--- src/rtl/riser_pkg.sv ---
// riser_pkg: shared FSM state, register index map and SPI frame constants for the riser MCU responder
package riser_pkg;

    typedef enum logic [2:0] {
        ST_IDLE,
        ST_LOOKUP,
        ST_SETUP,
        ST_ACK,
        ST_RELEASE
    } state_t;

    localparam logic [3:0] IDX_JOY0H    = 4'd0;
    localparam logic [3:0] IDX_JOY0L    = 4'd1;
    localparam logic [3:0] IDX_JOY1H    = 4'd2;
    localparam logic [3:0] IDX_JOY1L    = 4'd3;
    localparam logic [3:0] IDX_POTGOR   = 4'd4;
    localparam logic [3:0] IDX_RTC_BASE = 4'd8;

    localparam logic [4:0] SPI_FRAME_LEN = 5'd16;
    localparam int         CMD_W_BIT     = 7;

    // RTC outranks JOYDATA, which outranks POTGOR
    function automatic logic [3:0] req_idx(input logic rtc, input logic joy, input logic [4:0] a);
        return rtc ? (IDX_RTC_BASE | {1'b0, a[4:2]}) : joy ? (IDX_JOY0H | {2'b00, a[2:1]}) : IDX_POTGOR;
    endfunction

endpackage

--- src/rtl/riser_spi_slave.sv ---
// riser_spi_slave: mode-0 SPI slave loading the shadow register file; readback under RISER_SPI_READBACK_EN
module riser_spi_slave
    import riser_pkg::*;
(
    input  logic       CLKCPU_A,
    input  logic       RESET,
    input  logic       SPI_NSS,
    input  logic       SPI_CK,
    input  logic       SPI_MOSI,
    output logic       SPI_MISO,
`ifdef RISER_SPI_READBACK_EN
    input  logic [7:0] status,
    output logic [3:0] rd_idx,
    input  logic [7:0] rd_data,
`endif
    output logic       wr_en,
    output logic [3:0] wr_idx,
    output logic [7:0] wr_data
);

    logic [1:0]  ck_sync, nss_sync, mosi_sync;
    logic        ck_d, sck_rise;
    logic [14:0] shift;
    logic [4:0]  cnt;

    assign sck_rise = ck_sync[1] & ~ck_d;

    // two-flop synchronisers for the asynchronous SPI pins, plus SCK history for edge detection
    always_ff @(posedge CLKCPU_A) begin
        if (RESET) begin
            ck_sync   <= 2'b00;
            nss_sync  <= 2'b11;
            mosi_sync <= 2'b00;
            ck_d      <= 1'b0;
        end else begin
            ck_sync   <= {ck_sync[0], SPI_CK};
            nss_sync  <= {nss_sync[0], SPI_NSS};
            mosi_sync <= {mosi_sync[0], SPI_MOSI};
            ck_d      <= ck_sync[1];
        end
    end

    // shift in MSB first; the 16th bit of a write frame fires a one-cycle strobe, extra bits are ignored
    always_ff @(posedge CLKCPU_A) begin
        if (RESET) begin
            shift   <= '0;
            cnt     <= '0;
            wr_en   <= 1'b0;
            wr_idx  <= '0;
            wr_data <= '0;
        end else begin
            wr_en <= 1'b0;
            if (nss_sync[1]) begin
                cnt <= '0;
            end else if (sck_rise && cnt != SPI_FRAME_LEN) begin
                shift   <= {shift[13:0], mosi_sync[1]};
                cnt     <= cnt + 5'd1;
                wr_en   <= (cnt == SPI_FRAME_LEN - 5'd1) & shift[CMD_W_BIT + 7];
                wr_idx  <= shift[10:7];
                wr_data <= {shift[6:0], mosi_sync[1]};
            end
        end
    end

`ifdef RISER_SPI_READBACK_EN
    logic       nss_d;
    logic [7:0] tx;

    assign rd_idx   = shift[3:0];
    assign SPI_MISO = tx[7];

    // status byte loads at select, the addressed register loads after the command byte, shifting on SCK fall
    always_ff @(posedge CLKCPU_A) begin
        if (RESET) begin
            nss_d <= 1'b1;
            tx    <= '0;
        end else begin
            nss_d <= nss_sync[1];
            if (!nss_sync[1] && nss_d)
                tx <= status;
            else if (!nss_sync[1] && !ck_sync[1] && ck_d)
                tx <= (cnt == 5'd8) ? (shift[CMD_W_BIT] ? 8'h00 : rd_data) : {tx[6:0], 1'b0};
        end
    end
`else
    assign SPI_MISO = 1'b0;
`endif

endmodule

--- src/rtl/riser_mcu_responder.sv ---
// riser_mcu_responder: punted-read responder serving a 16-byte shadow file; RISER_SPI_READBACK_EN enables SPI readback
module riser_mcu_responder
    import riser_pkg::*;
#(
    parameter int SETUP_CYCLES = 2
) (
    input  logic       CLKCPU_A,
    input  logic       RESET,
    input  logic       REQ_RTC,
    input  logic       REQ_JOY,
    input  logic       REQ_BTN,
    input  logic [4:0] A,
    output logic [7:0] D_OUT,
    output logic       D_OE,
    output logic       INTSIG7,
    input  logic       SPI_NSS,
    input  logic       SPI_CK,
    input  logic       SPI_MOSI,
    output logic       SPI_MISO
);

    logic [7:0] regfile [16];
    state_t     state;
    logic [2:0] req, req_d, svc;
    logic [3:0] idx, cnt, look_idx;
    logic       svc_live, wr_en;
    logic [3:0] wr_idx;
    logic [7:0] wr_data;

    assign req      = {REQ_RTC, REQ_JOY, REQ_BTN};
    assign svc_live = |(req & svc);
    assign look_idx = req_idx(REQ_RTC, REQ_JOY, A);

`ifdef RISER_SPI_READBACK_EN
    logic [3:0] rd_idx;

    riser_spi_slave u_spi (
        .CLKCPU_A (CLKCPU_A),
        .RESET    (RESET),
        .SPI_NSS  (SPI_NSS),
        .SPI_CK   (SPI_CK),
        .SPI_MOSI (SPI_MOSI),
        .SPI_MISO (SPI_MISO),
        .status   ({state != ST_IDLE, REQ_RTC, REQ_JOY, REQ_BTN, idx}),
        .rd_idx   (rd_idx),
        .rd_data  (regfile[rd_idx]),
        .wr_en    (wr_en),
        .wr_idx   (wr_idx),
        .wr_data  (wr_data)
    );
`else
    riser_spi_slave u_spi (
        .CLKCPU_A (CLKCPU_A),
        .RESET    (RESET),
        .SPI_NSS  (SPI_NSS),
        .SPI_CK   (SPI_CK),
        .SPI_MOSI (SPI_MOSI),
        .SPI_MISO (SPI_MISO),
        .wr_en    (wr_en),
        .wr_idx   (wr_idx),
        .wr_data  (wr_data)
    );
`endif

    // shadow register file, written only by the SPI strobe; a same-cycle lookup still sees the old byte
    always_ff @(posedge CLKCPU_A) begin
        if (RESET) begin
            for (int i = 0; i < 16; i++) regfile[i] <= 8'h00;
        end else if (wr_en) begin
            regfile[wr_idx] <= wr_data;
        end
    end

    // request/acknowledge handshake; the request serviced is frozen in LOOKUP and alone governs release
    always_ff @(posedge CLKCPU_A) begin
        if (RESET) begin
            state   <= ST_IDLE;
            req_d   <= '0;
            svc     <= '0;
            idx     <= '0;
            cnt     <= '0;
            D_OUT   <= 8'h00;
            D_OE    <= 1'b0;
            INTSIG7 <= 1'b0;
        end else begin
            req_d <= req;
            case (state)
                ST_IDLE: if (|(req & ~req_d)) state <= ST_LOOKUP;
                ST_LOOKUP: begin
                    if (!(|req)) begin
                        state <= ST_IDLE;
                    end else begin
                        idx   <= look_idx;
                        D_OUT <= regfile[look_idx];
                        svc   <= REQ_RTC ? 3'b100 : REQ_JOY ? 3'b010 : 3'b001;
                        cnt   <= '0;
                        D_OE  <= 1'b1;
                        state <= ST_SETUP;
                    end
                end
                ST_SETUP: begin
                    if (!svc_live) begin
                        D_OE  <= 1'b0;
                        state <= ST_IDLE;
                    end else if (cnt == 4'(SETUP_CYCLES - 1)) begin
                        INTSIG7 <= 1'b1;
                        state   <= ST_ACK;
                    end else begin
                        cnt <= cnt + 4'd1;
                    end
                end
                ST_ACK: begin
                    if (!svc_live) begin
                        INTSIG7 <= 1'b0;
                        state   <= ST_RELEASE;
                    end
                end
                ST_RELEASE: begin
                    D_OE  <= 1'b0;
                    state <= ST_IDLE;
                end
                default: state <= ST_IDLE;
            endcase
        end
    end

endmodule
--- config.mk ---
export PLATFORM = asap7
export DESIGN_NAME = riser_mcu_responder
export DESIGN_NICKNAME = d
export VERILOG_FILES = /design/src/rtl/riser_pkg.sv /design/src/rtl/riser_spi_slave.sv /design/src/rtl/riser_mcu_responder.sv
export SDC_FILE = /design/constraint.sdc
export NUM_CORES = 1
export LEC_CHECK = 0
export ABC_AREA = 1
export BUFFER_PORTS_ARGS = -buffer_cell BUFx2_ASAP7_75t_R
export CAP_MARGIN = 10
export CORE_MARGIN = 2
export CORE_UTILIZATION = 35
export CORNER = TC
export CTS_CLUSTER_DIAMETER = 8
export DETAILED_ROUTE_END_ITERATION = 16
export GPL_TIMING_DRIVEN = 0
export PLACE_DENSITY = 0.55
export SYNTH_ARGS = -nofsm -noshare
export SYNTH_HDL_FRONTEND = slang
export SYNTH_SLANG_ARGS = --single-unit
--- constraint.sdc ---
# times in ps, capacitances in fF
create_clock -name CLKCPU_A -period 230 [get_ports CLKCPU_A]
set_input_delay 57.5 -clock CLKCPU_A [delete_from_list [all_inputs] [get_ports CLKCPU_A]]
set_output_delay 57.5 -clock CLKCPU_A [all_outputs]
set_load 10 [all_outputs]
==> impl_results.md, run 1 <==
- Fillers: around 1700
- Tightest Pin Transition: ~90 ps
- Die Area: approximately 520 um^2
- Design Power: ~2.2 mW
- Footprint of the multi-input gates: 57.62 um^2
- Final HPWL DP: 2.073 mm
- Final min period: approximately 260 ps
- Final worst setup slack: -25.40 ps
- Crit end category: output port
- Clock Skews: a little under 7 ps
- Vias/cell: 7.439
- Async SR Flop Fraction: 0%
- Htree depth: 4
- DRT iter0 DRCs: 194
- Largest family of logic cells by synthesized area: compound AO/OA/AOI/OAI gates
- NumNets Final: between 1000 and 1500
- Hold depth: 3
- Compound-gate portion of the synthesized area: between 30% and 40%
- Synth top area cells: DFFHQNx1 (42%), AOI21x1 (10%), AO32x1 (9.2%)
- Xor-xnor portion of the synthesized cell area: 0.1299%
- Adder-Cell Fraction of Synth Area: 0%
- FF-to-FF path depth: 6
- Starting Density: a little over a third
- Largest net degree at the start of global routing: 17
- Critical Path RT: approximately 170 ps
- GRT Util Overall: under 10%
- Comb power frac: 16.6%
- Max rail drop VDD: just under 5000 uV
- Cell count after synthesis: ~930
- Final Cycle Share: 111.0%
- Grt ovf: 0
- Via count: a little under 9000
- Clock power share: 39.2%
- Post-route cell area: between 100 and 150 um^2
- Row count: approximately 70
- Num CTS Buffers: 17
- Delay-heaviest family, CP: flip-flops
- Fraction of layout instances using a drive strength above 1: 29.43%
- HP Class: in -> reg
- Mapped Area: between 100 and 150 um^2
- Dpl ws: -62.35 ps
- CTS Buffer Depth: 2
- Fmax: around 3.9 GHz
- Routability Congestion: 0.5704
- Storage cell area: between 50 and 60 um^2
- Slew Viols, Final: 0
- Die height: 22.78 um
- Antenna cells: 0
- Ports: 24
- Power density cells: 15500 mW/mm^2
- Vias in the first global route: ~7500
- Sequential area share after synthesis: 42.29%
- RSZ-0062 raised after global routing: yes
- Placement Cell Area: around 130 um^2
- WP depth: 2
- Final hold violations: 0
- CP Class: reg -> out
- Sequential Power Share: 44.2%
- CTS root buf: BUFx4
- Setup crit start kind: register
- Die W: 22.78 um
- Net Sw Frac: 27.65%
- PortBufs: 20
- Critical Path Max Stage Delay: ~65 ps
- Worst path bufs/invs: 2
- Leakage: between 100 and 150 nW
- P_sw: slightly above 0.6 mW
- #FFs+latches synth: 179
- Most numerous cell in the Yosys netlist: DFFHQNx1
- Reg clk slew, reported paths: around 17 ps
- DRC violations left: 0
- CTS tree: built
- Synthesis-to-layout area growth: 15.29%
- Final setup fails: 29
- Detailed Route WL: ~3.0 mm
- Synth top area share: between 40 and 50%
- Simple-gate share of the synthesized area: ~10%
- Leading area contributor after synthesis: DFFHQNx1
- Top cells by count, synth: DFFHQNx1 (179), INVx1 (174), AOI21x1 (106)
- Synth warnings: 1
- Syn_nets: 945
- Critical Path, Cell by Cell: INVx1 > BUFx6f
- CP max stage cell: DFFHQNx1
- Core ar.: 343.0 um^2
- Failing checks: setup timing
- Int Power: 1.595 mW
- CTS sink count: around 180
- Max_cap viols: 0
- Synth cell types: 38
- WL/cell: about 2.6 um
- WP data arrival: ~200 ps
- Post-synthesis average cell area: roughly 0.13 um^2
- Clock latency on the worst-skew pair: a little under 90 ps
- Antenna-violating nets left: 0
- Largest fanout on the critical path: 2
- Most used DFF post-synth: DFFHQNx1
- First-pass GRT wire length: 4.400 mm
- Status: finished, violations left
- DR pass1 iterations: 3
- Slew headroom: roughly 70%
[tightest hold or removal path, stage by stage]
cell    delay, ps
BUFx2          15
BUFx2          17
AND2x2         18
[registers in the layout, indices dropped and copies added (netlist names)]
signal           count
u_spi.cnt            5
u_spi.wr_en          1
svc                  3
u_spi.nss_sync       2
cnt                  4
u_spi.mosi_sync      2
req_d                3
u_spi.ck_d           1
regfile            128
u_spi.shift         15
D_OE                 1
u_spi.ck_sync        2
INTSIG7              1
state                3
D_OUT                8
[kinds of logic (layout without fill, tap and decap cells)]
kind of cell              after synthesis  in the layout
buffers and inverters                 249            348
and+or+nand+nor                       132            134
AOI/OAI and AO/OA                     370            370
other                                   1              1
xor gates and xnor gates                1              1
DFF                                   179            179
[timing repair]
action                     4_1_cts  5_1_grt
setup buffers                   27       15
hold endpoints to repair         6        0
gates cloned                     1        4
pin swaps                       12       24
resized for setup               56       31
hold buffers                     6        0
setup endpoints to repair      138      168
[power by group through the flow]
stage          Combinational, mW  Clock, mW  Sequential (mW)
4_1_cts                    0.357      0.872            0.975
3_5_place_dp               0.318          0             1.01
6_report                   0.366      0.865            0.974
2_1_floorplan              0.263          0             1.00
5_1_grt                    0.382      0.894            0.974
3_3_place_gp               0.317          0             1.01
[layout make-up]
type	instances	area share [%]
Tie cell	1	0.03074
Clock buffer	26	3.781
Timing Repair Buffer	71	5.185
Multi-Input combinational cell	505	40.50
Sequential cell	179	36.69
Buffer	68	4.990
Tap cell	136	2.787
Inverter	177	5.615
Clock inverter	6	0.4201
[routing by layer]
| layer | routed length (um) | GRT usage [%] |
|---|---|---|
| M7 | 0 | 0 |
| M6 | 0 | 0 |
| M5 | 46 | 1.364 |
| M4 | 194 | 1.519 |
| M3 | 1434 | 13.36 |
| M2 | 1343 | 17.64 |
[per-stage QoR]
step / setup TNS (ps) / instances / util (%) / hold slack (ps)
final: -169.1 / 1169 / 41.48 / 6.911
after global routing: -511.9 / 1169 / 41.48 / 1.225
after CTS: -274.1 / 1154 / 40.81 / 2.540
after detailed placement: -4054 / 1088 / 37.77 / 46.92
after global placement: -4094 / 1088 / 37.77 / 46.56
after floorplan: -278.6 / 932 / - / 45.68
[final timing paths]
path | slack [ps] | from | to
hold reg to reg | 44 | u_spi.nss_sync[0] | u_spi.nss_sync[1]
hold / removal | 7 | SPI_MOSI | u_spi.mosi_sync[0]
setup reg to reg | -6 | u_spi.shift[11] | regfile[3][0]
setup / recovery | -25 | D_OUT[1] | D_OUT[1]
[placed cells by master, fill, tap and decap left out, types with 2 or more instances in the layout]
cell type    n
DFFHQNx1   178
OAI21x1     88
INVx1      166
BUFx10      17
INVx2        7
BUFx24       3
OA21x2      18
NAND2x2      4
AND3x4       6
AO21x2       3
NOR2x1      33
OAI22x1      9
AND3x1       9
BUFx4f       4
INVx3        3
BUFx12f      6
AO32x1      97
BUFx2       46
INVx5        4
OR3x1        6
NOR2x2       8
BUFx6f      32
AO22x2      32
INVx4        2
AND2x2      44
AOI21x1    106
BUFx4        2
AO21x1      11
NAND2x1     16
OA211x2      2
BUFx3       55
Note: power is estimated with default switching activity, not from simulation.
==> inputs of run 2 (changes only) <==
- CAP_MARGIN: 10 -> 20
- CORE_MARGIN: 2 -> 1.2
==> run 2 against run 1 <==
The run still ends with setup timing unresolved. Sequential share of layout area grew 0.19 points. Clock-buffer cell count shrank 6. Register-to-register slack lost 5 ps. Sequential cell count is the same. Total power shrank 5.7%. Cell count grew 0.17%. Clock power shrank 15%.
==> impl_results.md, run 2 (synthesis results as in run 1) <==
- Status: finished, violations left (unchanged)
- Failing checks: setup timing (unchanged)
- Final min period: 253.2 ps (was 255.4 ps)
- WL M4: 163 um (was 194 um)
- Htree depth: 4 (unchanged)
- Reg clk slew, reported paths: 17 ps (about the same)
- Core ar.: 343.0 um^2 (unchanged)
- DRC violations left: 0 (unchanged)
- Vias in the first global route: 7518 (was 7520)
- Worst hold slack: 10.17 ps (was 6.911 ps)
- GRT Util Overall: 7.955% (was 6.980%)
- FF-to-FF End: regfile[11][7] (was regfile[3][0])
- Largest fanout on the critical path: 2 (unchanged)
- Final HPWL DP: 2.055 mm (was 2.073 mm)
- WL/cell: 2.565 um (was 2.583 um)
- WP data arrival: 196 ps (was 198 ps)
- Sequential Power Share: 46.7% (was 44.2%)
- Largest net degree at the start of global routing: 17 (unchanged)
- Worst Setup SP: D_OUT[0] (was D_OUT[1])
- Die Area: 448.5 um^2 (was 518.8 um^2)
- CTS tree: built (unchanged)
- Fraction of layout instances using a drive strength above 1: 29.57% (was 29.43%)
- Crit end category: output port (unchanged)
- Slew headroom: 71.09% (was 71.74%)
- Finished Layout Cells: 1171 (was 1169)
- Net Sw Frac: 30.23% (was 27.65%)
- Worst r2r src: u_spi.shift[10] (was u_spi.shift[11])
- FF-to-FF path depth: 6 (unchanged)
- Starting Density: 35.98% (unchanged)
- Fillers: 1694 (was 1680)
- Clock Skews: 6.667 ps (was 6.744 ps)
- Ports: 24 (unchanged)
- CTS Buffer Depth: 2 (unchanged)
- Storage cell area: 52.20 um^2 (was 52.21 um^2)
- PortBufs: 20 (unchanged)
- Setup crit start kind: register (unchanged)
- Most frequent cells in the layout: DFFHQNx1 (179), INVx1 (166), AOI21x1 (106) (was DFFHQNx1 (178), INVx1 (166), AOI21x1 (106))
- Placed insts: 1088 (unchanged)
- Routability Congestion: 0.5724 (was 0.5704)
- RSZ-0062 raised after global routing: yes (unchanged)
- Die height: 21.18 um (was 22.78 um)
- Max reg flops: 128 (unchanged)
- Final worst setup slack: -23.19 ps (was -25.40 ps)
- Power density cells: 14690 mW/mm^2 (was 15500 mW/mm^2)
- NumNets Final: 1036 (was 1033)
- Critical Path RT: 173 ps (about the same)
- Largest registers: regfile (128), u_spi.shift (15), D_OUT (8) (unchanged)
- Max_cap viols: 0 (unchanged)
- DRT iter0 DRCs: 148 (was 194)
- CP Class: reg -> out (unchanged)
- First-pass GRT wire length: 4.382 mm (was 4.400 mm)
- Fmax: 3.950 GHz (was 3.915 GHz)
- Num CTS Buffers: 17 (unchanged)
- Synthesis-to-layout area growth: 14.66% (was 15.29%)
- Die W: 21.18 um (was 22.78 um)
- Commonest non-fill, non-tap cell in the layout: DFFHQNx1 (unchanged)
- Via count: 8728 (was 8696)
- Dpl ws: -60.90 ps (was -62.35 ps)
- Comb power frac: 17.8% (was 16.6%)
- Tightest Pin Transition: 92.51 ps (was 90.42 ps)
- Row count: 68 (unchanged)
- Design Power: 2.079 mW (was 2.205 mW)
- WL M2: 1.334 mm (was 1.343 mm)
- Leakage: 134.8 nW (was 137.2 nW)
- HP Class: in -> reg (unchanged)
- Final hold violations: 0 (unchanged)
- CTS root buf: BUFx4 (unchanged)
- Critical path destination: D_OUT[0] (was D_OUT[1])
- Antenna cells: 0 (unchanged)
- Final Cycle Share: 110.1% (was 111.0%)
- Clock power share: 35.4% (was 39.2%)
- Int Power: 1.450 mW (was 1.595 mW)
- Max rail drop VDD: 4924 uV (was 4832 uV)
- CTS sink count: 179 (unchanged)
- DR pass1 iterations: 4 (was 3)
- Clock latency on the worst-skew pair: 88 ps (was 89 ps)
- Largest Register: regfile (unchanged)
- Detailed Route WL: 3.004 mm (was 3.019 mm)
- Footprint of the multi-input gates: 57.49 um^2 (was 57.62 um^2)
- Register-to-register setup slack: -11 ps (was -6 ps)
- Antenna-violating nets left: 0 (unchanged)
- Vias/cell: 7.453 (was 7.439)
- Final setup fails: 38 (was 29)
- P_sw: 0.6284 mW (was 0.6096 mW)
- DR WL M3: 1.465 mm (was 1.434 mm)
- Slew Viols, Final: 0 (unchanged)
- Grt ovf: 0 (unchanged)
## run 2: changes by cell type in the layout (fill, tap and decap cells not counted), sizes merged
cell / previous run / this run
NOR2: 41 / 39
CKINVDC: 0 / 2
BUF: 165 / 164
INV: 183 / 186
## run 2: routing by layer
layer	global-route usage, %	part of all wire (%)
M2	19.73	44
M3	15.79	49
M4	1.523	5.4
M5	1.538	1.4
M6	0	0
M7	0	0
## run 2: final cells by class
| class | instances | area share [%] |
|---|---|---|
| tie cells | 1 | 0.03091 |
| flip-flops and latches | 179 | 36.88 |
| clock buffers | 20 | 2.565 |
| well taps | 136 | 2.802 |
| clock inverters | 11 | 1.144 |
| multi-input cells | 503 | 40.62 |
| plain buffers | 68 | 4.997 |
| repair buffers | 76 | 5.337 |
| inverters | 177 | 5.615 |
## run 2: worst max-delay path, stage by stage, from the launching register on
cell and delay, ps:
DFFHQNx1 64, INVx1 19, BUFx6f 25
## run 2: worst min path at each step
stage	end	from	depth (start not counted)	slack, ps
global route	u_spi.nss_sync[0]	SPI_NSS	3	4
floorplan	u_spi.nss_sync[1]	u_spi.nss_sync[0]	1	46
CTS	u_spi.mosi_sync[0]	SPI_MOSI	3	2
finish	u_spi.nss_sync[0]	SPI_NSS	3	10
global placement	u_spi.nss_sync[1]	u_spi.nss_sync[0]	1	47
detailed placement	u_spi.nss_sync[1]	u_spi.nss_sync[0]	1	47
## run 2: timing repair
action	in CTS	in global routing
gates cloned	0	3
pin swaps	9	26
setup buffers	24	21
hold buffers	6	2
endpoints found under the hold margin	6	2
setup endpoints to repair	138	167
resized for setup	51	29
## run 2: power groups by stage
| stage | logic, mW | clock network [mW] | registers (mW) |
|---|---|---|---|
| after floorplan | 0.263 | 0 | 1.00 |
| after global placement | 0.315 | 0 | 1.01 |
| after detailed placement | 0.315 | 0 | 1.01 |
| after CTS | 0.347 | 0.741 | 0.974 |
| after global routing | 0.386 | 0.769 | 0.971 |
| final | 0.371 | 0.736 | 0.972 |
## run 2: per-stage QoR
| step | instance area, um^2 | TNS [ps] | util, % |
|---|---|---|---|
| global route | 141.5 | -826.4 | 41.25 |
| detailed placement | 129.6 | -4202 | 37.77 |
| finish | 141.5 | -291.0 | 41.25 |
| floorplan | 124.1 | -278.6 | - |
| CTS | 138.8 | -1005 | 40.45 |
| global placement | 129.6 | -4173 | 37.77 |
